===== src/rtl/control_types.sv =====
// Shared control-path types: PC source select, fetch FSM encoding and the NOP word.
package control_types;

    typedef enum logic {
        PC_FOUR = 1'b0,
        ALU_OUT = 1'b1
    } pc_ctrl;

    typedef logic [1:0] fetch_state_t;

    localparam fetch_state_t S_IDLE  = 2'd0;
    localparam fetch_state_t S_REQ   = 2'd1;
    localparam fetch_state_t S_HOLD  = 2'd2;
    localparam fetch_state_t S_FAULT = 2'd3;

    // addi x0, x0, 0
    localparam logic [31:0] NOP = 32'h0000_0013;

endpackage


===== src/rtl/pc_next.sv =====
// Next-PC selection and misalignment detection for the fetch unit.
module pc_next
    import control_types::*;
(
    input  logic [31:0] i_pc,
    input  pc_ctrl      i_pc_sel,
    input  logic [31:0] i_alu_out,
    output logic [31:0] o_next_pc,
    output logic        o_misaligned
);

    always_comb begin
        o_next_pc = i_pc + 32'd4;
        // Jump targets drop bit 0; bit 1 set means not word-aligned.
        if (i_pc_sel == ALU_OUT)
            o_next_pc = i_alu_out & ~32'd1;
        o_misaligned = o_next_pc[1];
    end

endmodule


===== src/rtl/inst_fetch.sv =====
// Single-outstanding instruction fetch: request a word, hold it until retired,
// then advance the PC; a misaligned target or a missing ack parks the unit in FAULT.
module inst_fetch
    import control_types::*;
#(
    parameter logic [31:0] RESET_PC    = 32'h0000_0000,
    parameter int          ACK_TIMEOUT = 16
) (
    input  logic        clk,
    input  logic        rst_n,
    output logic        imem_req,
    output logic [31:0] imem_addr,
    input  logic        imem_ack,
    input  logic [31:0] imem_rdata,
    input  logic        retire,
    input  pc_ctrl      pc_sel,
    input  logic [31:0] alu_out,
    output logic [31:0] pc,
    output logic [31:0] pc_four,
    output logic [4:0]  opcode,
    output logic [3:0]  inst,
    output logic [31:0] instr,
    output logic        instr_vld,
    output logic        fetch_err,
    output logic [31:0] fetch_cnt
);

    localparam int TW = $clog2(ACK_TIMEOUT + 1);

    fetch_state_t   r_state;
    logic [31:0]    r_pc;
    logic [31:0]    r_instr;
    logic           r_err;
    logic [31:0]    r_fetch_cnt;
    logic [TW-1:0]  r_to_cnt;

    logic [31:0]    w_next_pc;
    logic           w_misaligned;

    pc_next u_pc_next (
        .i_pc         (r_pc),
        .i_pc_sel     (pc_sel),
        .i_alu_out    (alu_out),
        .o_next_pc    (w_next_pc),
        .o_misaligned (w_misaligned)
    );

    // NOTE: all state uses non-blocking assignments so every branch sees pre-edge values.
    always_ff @(posedge clk) begin
        if (!rst_n) begin
            r_state     <= S_IDLE;
            r_pc        <= RESET_PC;
            r_instr     <= NOP;
            r_err       <= 1'b0;
            r_fetch_cnt <= '0;
            r_to_cnt    <= '0;
        end else begin
            case (r_state)
                S_IDLE: begin
                    r_state  <= S_REQ;
                    r_to_cnt <= '0;
                end
                S_REQ: begin
                    // Ack wins over the timeout on the last allowed cycle.
                    if (imem_ack) begin
                        r_instr <= imem_rdata;
                        r_state <= S_HOLD;
                    end else if (r_to_cnt == TW'(ACK_TIMEOUT - 1)) begin
                        r_state <= S_FAULT;
                        r_err   <= 1'b1;
                    end else begin
                        r_to_cnt <= r_to_cnt + TW'(1);
                    end
                end
                S_HOLD: begin
                    if (retire) begin
                        r_pc        <= w_next_pc;
                        r_fetch_cnt <= r_fetch_cnt + 32'd1;
                        r_to_cnt    <= '0;
                        if (w_misaligned) begin
                            r_state <= S_FAULT;
                            r_err   <= 1'b1;
                        end else begin
                            r_state <= S_REQ;
                        end
                    end
                end
                default: r_state <= S_FAULT;
            endcase
        end
    end

    assign imem_req  = (r_state == S_REQ);
    assign imem_addr = r_pc;
    assign pc        = r_pc;
    assign pc_four   = r_pc + 32'd4;
    assign opcode    = r_instr[6:2];
    assign inst      = {r_instr[30], r_instr[14:12]};
    assign instr     = r_instr;
    assign instr_vld = (r_state == S_HOLD);
    assign fetch_err = r_err;
    assign fetch_cnt = r_fetch_cnt;

endmodule


===== config.mk =====
export PLATFORM = ihp-sg13g2
export DESIGN_NAME = inst_fetch
export DESIGN_NICKNAME = d
export VERILOG_FILES = /design/src/rtl/control_types.sv /design/src/rtl/pc_next.sv /design/src/rtl/inst_fetch.sv
export SDC_FILE = /design/constraint.sdc
export NUM_CORES = 1
export LEC_CHECK = 0
export CAP_MARGIN = 40
export CORE_MARGIN = 20
export CORE_UTILIZATION = 56
export CTS_BUF_LIST = sg13g2_buf_4
export DETAILED_ROUTE_END_ITERATION = 10
export DONT_BUFFER_PORTS = 1
export PLACE_DENSITY = 0.77
export SYNTH_ARGS = -nofsm -noshare
export SYNTH_HDL_FRONTEND = slang
export SYNTH_SLANG_ARGS = --single-unit

===== constraint.sdc =====
create_clock -name clk -period 1.4 [get_ports clk]
set_input_delay 0.21 -clock clk [delete_from_list [all_inputs] [get_ports clk]]
set_output_delay 0.21 -clock clk [all_outputs]
set_load 0.01 [all_outputs]

# Word-level counts from Yosys, hierarchy flattened
# Cells that the tools add are included.
dict set report totals {
  word_cells 41
  out_inout_bits 172
  register_bits 104
  in_bits 69
}
dict set report classes {
  eq_ne 9
  n_reduce_logical 8
  add_sub_neg 3
  muxes 15
}
# cell n
set op_table {}
lappend op_table {{$add A32 B1 Y32 const B} 1}
lappend op_table {{$add A32 B3 Y32 const B} 1}
lappend op_table {{$mux W32} 1}
lappend op_table {{$mux W5} 3}
lappend op_table {{$pmux W5 S3} 1}
lappend op_table {{$mux W2} 4}
lappend op_table {{$ne A2 B2 Y1 const B} 3}
lappend op_table {{$pmux W2 S3} 1}
lappend op_table {{$reduce_and A2 Y1} 3}
lappend op_table {{$add A5 B1 Y5 const B} 1}
lappend op_table {{$eq A5 B4 Y1 const B} 1}
lappend op_table {{$reduce_and A5 Y1} 1}
lappend op_table {{$mux W1} 4}
lappend op_table {{$ne A2 B1 Y1 const B} 2}
lappend op_table {{$reduce_and A4 Y1} 1}
lappend op_table {{$ne A3 B1 Y1 const B} 1}
lappend op_table {{$reduce_bool A3 Y1} 1}
lappend op_table {{$eq A2 B1 Y1 const B} 1}
lappend op_table {{$eq A2 B2 Y1 const B} 1}
lappend op_table {{$logic_not A2 Y1} 1}
lappend op_table {{$pmux W1 S2} 1}
lappend op_table {{$reduce_bool A2 Y1} 1}

# Depth between registers and ports, before layout
# Gate-level depths: netlist of the first run.
dict set report logic_depth {
  word_depth 5
  mapped_depth 9
  mapped_depth_nobuf 5
}

# Hierarchy
# Synthesis of the first run repeated with hierarchy kept, for this count alone.
dict set report hier_totals {
  hier_cells 778
  hier_area_um2 11742.8
}
# mod seq_area_each_um2 area_each_um2 instances cells_each
set modules_own_cells {}
lappend modules_own_cells {inst_fetch 5094.8 9870.3 1 591}
lappend modules_own_cells {pc_next 0.0 1872.5 1 187}

# Worst setup path after synthesis of the first run
# OpenSTA, ideal clock, no wires.
dict set report synth_timing {
  path_type {flip-flop to output port}
  start {reg r_pc[3] (netlist: imem_addr[3])}
  end {out pc_four[27]}
  path_stages_with_launch 8
  arrival_ns 1.179
  slack_ns 0.011
  t_required_ns 1.190
  n_path_buf 3
  path_cell_list {dfrbpq_1 -> buf_4 -> and3_1 -> buf_2 -> nand4_1 -> buf_2 -> nor4_1 -> xor2_1}
}
dict set report synth_between {
  elab_chain_len 1
}
# item line
set synth_lines {}
lappend synth_lines {{from (decl)} inst_fetch.sv:31} ;# logic [31:0] r_pc;
lappend synth_lines {{from (signal assigned)} inst_fetch.sv:77} ;# r_pc <= w_next_pc;
lappend synth_lines {{$add A32 B3 Y32} inst_fetch.sv:96} ;# assign pc_four = r_pc + 32'd4;
lappend synth_lines {{to (decl)} inst_fetch.sv:19} ;# output logic [31:0] pc_four,
# Every way passes these cells.

# Worst setup path after layout of the first run
dict set report layout_timing {
  start {reg r_pc[11] (netlist: imem_addr[11])}
  end {out pc_four[24]}
}
# The elaborated chain is that of the path after synthesis.

==> impl_metrics.env, run 1 <==
export IMPL_num_vias=6003
export IMPL_fin_nets=1010
export IMPL_fin_crit_sh_pct=121
export IMPL_cp_top_family="simple AND/OR/NAND/NOR gates"
export IMPL_synth_ff_latch_count=103
export IMPL_fin_skew_ns=0.00763
export IMPL_path_common_cell="nand4_1"
export IMPL_clk_pin_slew_ns=0.05
export IMPL_routed_wl_um=26900
export IMPL_final_max_slew_violation_count=0
export IMPL_finalHoldViolCount=0
export IMPL_syn_area_mm2=0.0114
export IMPL_multi_input_area_mm2=0.00536
export IMPL_cts_sinks=103
export IMPL_gp_congestion=0.583
export IMPL_crit_slowest_cell="nor4_2"
export IMPL_dr_pass1_iters=5
export IMPL_final_common_cell="buf_1"
export IMPL_synthTopCellsByArea="dfrbpq_1 (44%), a21oi_1 (7.1%), buf_1 (6.6%), nand3_1 (4.5%), nand2_1 (4.3%)"
export IMPL_numCtsBuffers=17
export IMPL_drv_cap=0
export IMPL_violations="fanout limit, setup timing"
export IMPL_post_dp_hpwl_um=20100
export IMPL_synthCells=766
export IMPL_p_seq_share_pct=74.2
export IMPL_avgViaCountPerCell=6.33
export IMPL_initial_core_util_pct=57.4
export IMPL_max_freq_ghz=0.588
export IMPL_io_pins=241
export IMPL_drtIter0Drc=496
export IMPL_grt_pass1_vias=5465
export IMPL_worst_slack_ns=-0.300
export IMPL_clk_latency_ns=0.29
export IMPL_hold_class="input pin to flip-flop"
export IMPL_cts_buffer_depth=2
export IMPL_ant_nets=0
export IMPL_p_sw_uw=871
export IMPL_rsz0062_at_grt="true"
export IMPL_htree_levels=4
export IMPL_critPathLaunchType="flip-flop"
export IMPL_hold_start="imem_rdata[7]"
export IMPL_grt_pass1_wl_um=38500
export IMPL_die_y_um=183
export IMPL_combPwrFrac_pct=5.6
export IMPL_r2r_end="imem_addr[21]$_SDFFE_PN0P_"
export IMPL_relSlewSlack_pct=90.8
export IMPL_cts_tree="built"
export IMPL_tightest_slew_ns=0.231
export IMPL_die_w_um=183
export IMPL_antenna_found_initial=0
export IMPL_synth_yosys_warnings=1
export IMPL_diodes=0
export IMPL_cp_num_buf_inv=3
export IMPL_worstPathCellList="nand4_1 > nor4_2 > buf_8 > nand4_1 > buf_4 > xnor2_1 > buf_2"
export IMPL_yosysUniqueCellTypes=33
export IMPL_synth_area_per_cell_um2=14.9
export IMPL_regToRegSetupSlack_ns=0
export IMPL_worstHoldEndpoint="instr[7]$_SDFFE_PN0P_"
export IMPL_rr_startpoint="imem_addr[11]$_SDFFE_PN0P_"
export IMPL_synth_seq_area_share_pct=44.2
export IMPL_endpoint_kind="output pin"
export IMPL_power_internal_mw=4.61
export IMPL_cts_root_buf="buf_4"
export IMPL_mostFrequentLayoutCells="buf_1 (119), tiehi (103), dfrbpq_1 (90)"
export IMPL_seqCellArea_mm2=0.00507
export IMPL_critPathKind="flip-flop to output pin"
export IMPL_grt_usage_pct=10.0
export IMPL_critPathMaxStageDelay_ns=0.24
export IMPL_tns_ns=-4.00
export IMPL_num_tap_cells=0
export IMPL_wl_per_cell_um=28.4
export IMPL_die_area_mm2=0.0334
export IMPL_drive_above_1_share_pct=9.81
export IMPL_drc=0
export IMPL_gr_total_overflow=0
export IMPL_status="finished, violations left"
export IMPL_ir_drop_v=0.0117
export IMPL_areaGrowthSynthToFinish_pct=17.1
export IMPL_row_count=37
export IMPL_whs_path_depth=2
export IMPL_drv_fanout=1
export IMPL_core_mm2=0.0199
export IMPL_grt_max_degree=77
export IMPL_p_sw_share_pct=15.9
export IMPL_crit_arrival_ns=1.49
export IMPL_synth_top_cell_by_area="dfrbpq_1"
export IMPL_pwr_share_clk_pct=20.2
export IMPL_r2r_cells=8
export IMPL_power_density_mw_per_mm2=411
export IMPL_finalSetupViolCount=20
export IMPL_fin_crit_ns=1.70
export IMPL_cp_max_fo=7
export IMPL_port_buffer_count=0
export IMPL_whs_ns=0.0262
export IMPL_crit_required_ns=1.19
export IMPL_num_fill_cells=965
export IMPL_synth_top_area_share_pct=44.2
export IMPL_p_leak_nw=476
## power groups by stage
stage	clock [mW]	combinational [mW]	sequential (mW)
2_1_floorplan	0	0.215	4.11
3_3_place_gp	0	0.237	4.13
3_5_place_dp	0	0.246	4.13
4_1_cts	1.15	0.251	4.07
5_1_grt	1.25	0.339	4.07
6_report	1.11	0.306	4.07
## synthesized netlist by cell type (all sizes together)
master and count:
buf 124, dfrbpq 103, a21oi 90, nand2 68, nand3 57, o21ai 54
nor2 46, xnor2 28, xor2 21, and2 20, inv 18, nand4 18
or3 18, and3 17, nor3 14, nor4 12, a22oi 11, mux2 9
and4 8, a21o 6, a221oi 5, nand2b 5, or4 5, nand3b 3
or2 3, nor2b 1, tiehi 1, tielo 1
## state kept, by name, summed over array words and instances (netlist names)
| register | flops |
|---|---|
| fetch_err | 1 |
| imem_addr | 31 |
| r_state | 2 |
| r_to_cnt | 5 |
| instr | 32 |
| fetch_cnt | 32 |
## repair_timing
| action | 4_1_cts | 5_1_grt |
|---|---|---|
| hold buffers | 1 | 21 |
| resized for setup | 30 | 36 |
| hold endpoints to repair | 4 | 23 |
| pin swaps | 21 | 28 |
| endpoints found under the setup margin | 31 | 49 |
| setup buffers | 25 | 23 |
## stage by stage
stage / total power, mW / cell area [um^2] / std cells / utilization (%) / setup slack, ns
floorplan: 4.33 / 12200 / 870 / - / 0.0108
global placement: 4.36 / 12100 / 859 / 60.7 / -0.0100
detailed placement: 4.37 / 12100 / 859 / 60.7 / -0.0473
CTS: 5.46 / 12700 / 908 / 63.8 / -0.246
global route: 5.65 / 13400 / 948 / 67.2 / -0.405
finish: 5.48 / 13400 / 948 / 67.2 / -0.300
## per-layer routing
| layer | GRT usage [%] | wire [um] |
|---|---|---|
| Metal2 | 26.1 | 14200 |
| Metal5 | 0 | 6 |
| Metal4 | 0.445 | 1360 |
| Metal3 | 14.9 | 11400 |
## layout make-up
| type | instances | area share, % |
|---|---|---|
| Tie cell | 106 | 5.76 |
| Sequential cell | 103 | 38.0 |
| Multi-Input combinational cell | 519 | 40.1 |
| Timing Repair Buffer | 176 | 13.2 |
| Clock inverter | 9 | 0.367 |
| Inverter | 18 | 0.747 |
| Clock buffer | 17 | 1.85 |
## worst max-delay path by stage
stage | start | to | slack (ns) | depth (start not counted)
after floorplan | imem_addr[3]$_SDFFE_PN0P_ | pc_four[27] | 0.01 | 7
after global placement | retire | fetch_cnt[26]$_SDFFE_PN0P_ | -0.01 | 7
after detailed placement | retire | fetch_cnt[27]$_SDFFE_PN0P_ | -0.05 | 7
after CTS | imem_addr[5]$_SDFFE_PN0P_ | pc_four[29] | -0.25 | 6
after global routing | imem_addr[10]$_SDFFE_PN0P_ | pc_four[24] | -0.41 | 7
final | imem_addr[11]$_SDFFE_PN0P_ | pc_four[24] | -0.30 | 7
## cells by family (layout without fill, tap and decap cells)
group | after synthesis | count (layout) | synth area share (%)
mux | 9 | 9 | 1.43
xor+xnor | 49 | 49 | 6.24
other cells | 2 | 106 | 0.127
flops | 103 | 103 | 44.2
compound gates | 166 | 166 | 13.9
buf+inv | 142 | 220 | 9.86
simple gates | 295 | 295 | 24.2
(Power assumes the default switching activity.)
==> run 2, diff against run 1 <==
--- a/config.mk
+++ b/config.mk
@@ -5,12 +5,12 @@
 export SDC_FILE = /design/constraint.sdc
 export NUM_CORES = 1
 export LEC_CHECK = 0
-export CAP_MARGIN = 40
 export CORE_MARGIN = 20
 export CORE_UTILIZATION = 56
 export CTS_BUF_LIST = sg13g2_buf_4
 export DETAILED_ROUTE_END_ITERATION = 10
 export DONT_BUFFER_PORTS = 1
+export MAX_ROUTING_LAYER = Metal4
 export PLACE_DENSITY = 0.77
 export SYNTH_ARGS = -nofsm -noshare
 export SYNTH_HDL_FRONTEND = slang
==> impl_metrics.env, run 2 (synthesis gave the netlist of run 1 again) <==
export IMPL_status="finished, violations left"
export IMPL_violations="fanout limit, setup timing"
export IMPL_port_buffer_count=0
export IMPL_whs_ns=0.0277
export IMPL_cts_buffer_depth=2
export IMPL_gr_total_overflow=0
export IMPL_grt_pass1_vias=5472
export IMPL_final_common_cell="buf_1"
export IMPL_grt_max_degree=77
export IMPL_grt_pass1_wl_um=38600
export IMPL_diodes=0
export IMPL_mostFrequentLayoutCells="buf_1 (121), tiehi (103), dfrbpq_1 (90)"
export IMPL_hold_class="input pin to flip-flop"
export IMPL_die_area_mm2=0.0334
export IMPL_critPathLaunchType="flip-flop"
export IMPL_power_density_mw_per_mm2=410
export IMPL_row_count=37
export IMPL_cts_sinks=103
export IMPL_die_w_um=183
export IMPL_fin_crit_sh_pct=121
export IMPL_drv_fanout=1
export IMPL_post_dp_hpwl_um=20100
export IMPL_num_vias=5997
export IMPL_io_pins=241
export IMPL_drc=0
export IMPL_power_mw=5.47
export IMPL_clk_pin_slew_ns=0.05
export IMPL_ant_nets=0
export IMPL_cp_max_fo=7
export IMPL_fin_skew_ns=0.00669
export IMPL_num_fill_cells=965
export IMPL_crit_required_ns=1.19
export IMPL_core_mm2=0.0199
export IMPL_drive_above_1_share_pct=9.68
export IMPL_avgViaCountPerCell=6.31
export IMPL_fin_nets=1012
export IMPL_gp_congestion=0.730
export IMPL_htree_levels=4
export IMPL_whs_path_depth=2
export IMPL_die_y_um=183
export IMPL_dr_pass1_iters=5
export IMPL_p_leak_nw=476
export IMPL_clk_latency_ns=0.29
export IMPL_tightest_slew_ns=0.230
export IMPL_finalHoldViolCount=0
export IMPL_pre_cts_slack_ns=-0.0473
export IMPL_drv_cap=0
export IMPL_cts_tree="built"
export IMPL_crit_arrival_ns=1.49
export IMPL_wl_per_cell_um=28.3
export IMPL_fin_crit_ns=1.70
export IMPL_numCtsBuffers=17
export IMPL_place_area_mm2=0.0121
export IMPL_initial_core_util_pct=57.4
export IMPL_final_max_slew_violation_count=0
export IMPL_endpoint_kind="output pin"
export IMPL_ir_drop_v=0.0115
export IMPL_critPathKind="flip-flop to output pin"
export IMPL_drtIter0Drc=478
export IMPL_antenna_found_initial=0
export IMPL_relSlewSlack_pct=90.8
export IMPL_areaGrowthSynthToFinish_pct=17.1
export IMPL_cts_root_buf="buf_4"
export IMPL_num_tap_cells=0
export IMPL_dp_cells=859
export IMPL_r2r_cells=8
export IMPL_routed_wl_um=26900
export IMPL_fin_area_mm2=0.0134
export IMPL_worst_slack_ns=-0.301
export IMPL_utilization_pct=67.2
export IMPL_tns_ns=-4.02
export IMPL_stdcell_count=950
export IMPL_finalSetupViolCount=21
export IMPL_rsz0062_at_grt="true"
export IMPL_grt_usage_pct=13.9
export IMPL_max_freq_ghz=0.588
-- run 2: changes by cell type in the layout (fill, tap and decap cells not counted), sizes merged --
cell / previous run / this run
buf: 171 / 173
-- run 2: layer usage --
metal / global-route usage (%) / vias to the layer above / wire (um)
Metal5: - / - / 0
Metal3: 14.9 / 282 / 11400
Metal1: - / 2925 / -
Metal2: 26.1 / 2790 / 14000
Metal4: 0.499 / 0 / 1510
-- run 2: layout make-up --
cell class,count,area (um^2),area share (%)
sequential,103,5070,38.0
timing repair buffer,178,1770,13.3
clock inverter,9,49.0,0.367
inverter,18,99.8,0.747
multi-input combinational,519,5350,40.0
clock buffer,17,247,1.85
tie,106,769,5.76
-- run 2: worst max-delay path, cell delays in order, from the launching register on --
cell and delay [ns]:
dfrbpq_2 0.20, nand4_1 0.18, nor4_2 0.24, buf_8 0.14, nand4_1 0.12, buf_4 0.12, xnor2_1 0.09, buf_2 0.11
-- run 2: final timing paths --
kind / from / end / slack [ns]
hold reg to reg: r_to_cnt[4]$_SDFFE_PN0P_ / r_to_cnt[4]$_SDFFE_PN0P_ / 0.33
hold / removal: imem_rdata[28] / instr[28]$_SDFFE_PN0P_ / 0.03
setup reg to reg: imem_addr[11]$_SDFFE_PN0P_ / imem_addr[24]$_SDFFE_PN0P_ / 0.01
setup / recovery: imem_addr[11]$_SDFFE_PN0P_ / pc_four[24] / -0.30
-- run 2: report_power, final --
part,switching (mW),internal (mW)
Clock,0.635,0.464
Combinational,0.184,0.121
Sequential,0.0445,4.03
Total,0.863,4.61
-- run 2: repair_timing --
action	CTS	global route
pin swaps	21	28
hold endpoints to repair	4	23
hold buffers	1	21
setup endpoints to repair	31	50
setup buffers	25	25
resized for setup	30	35
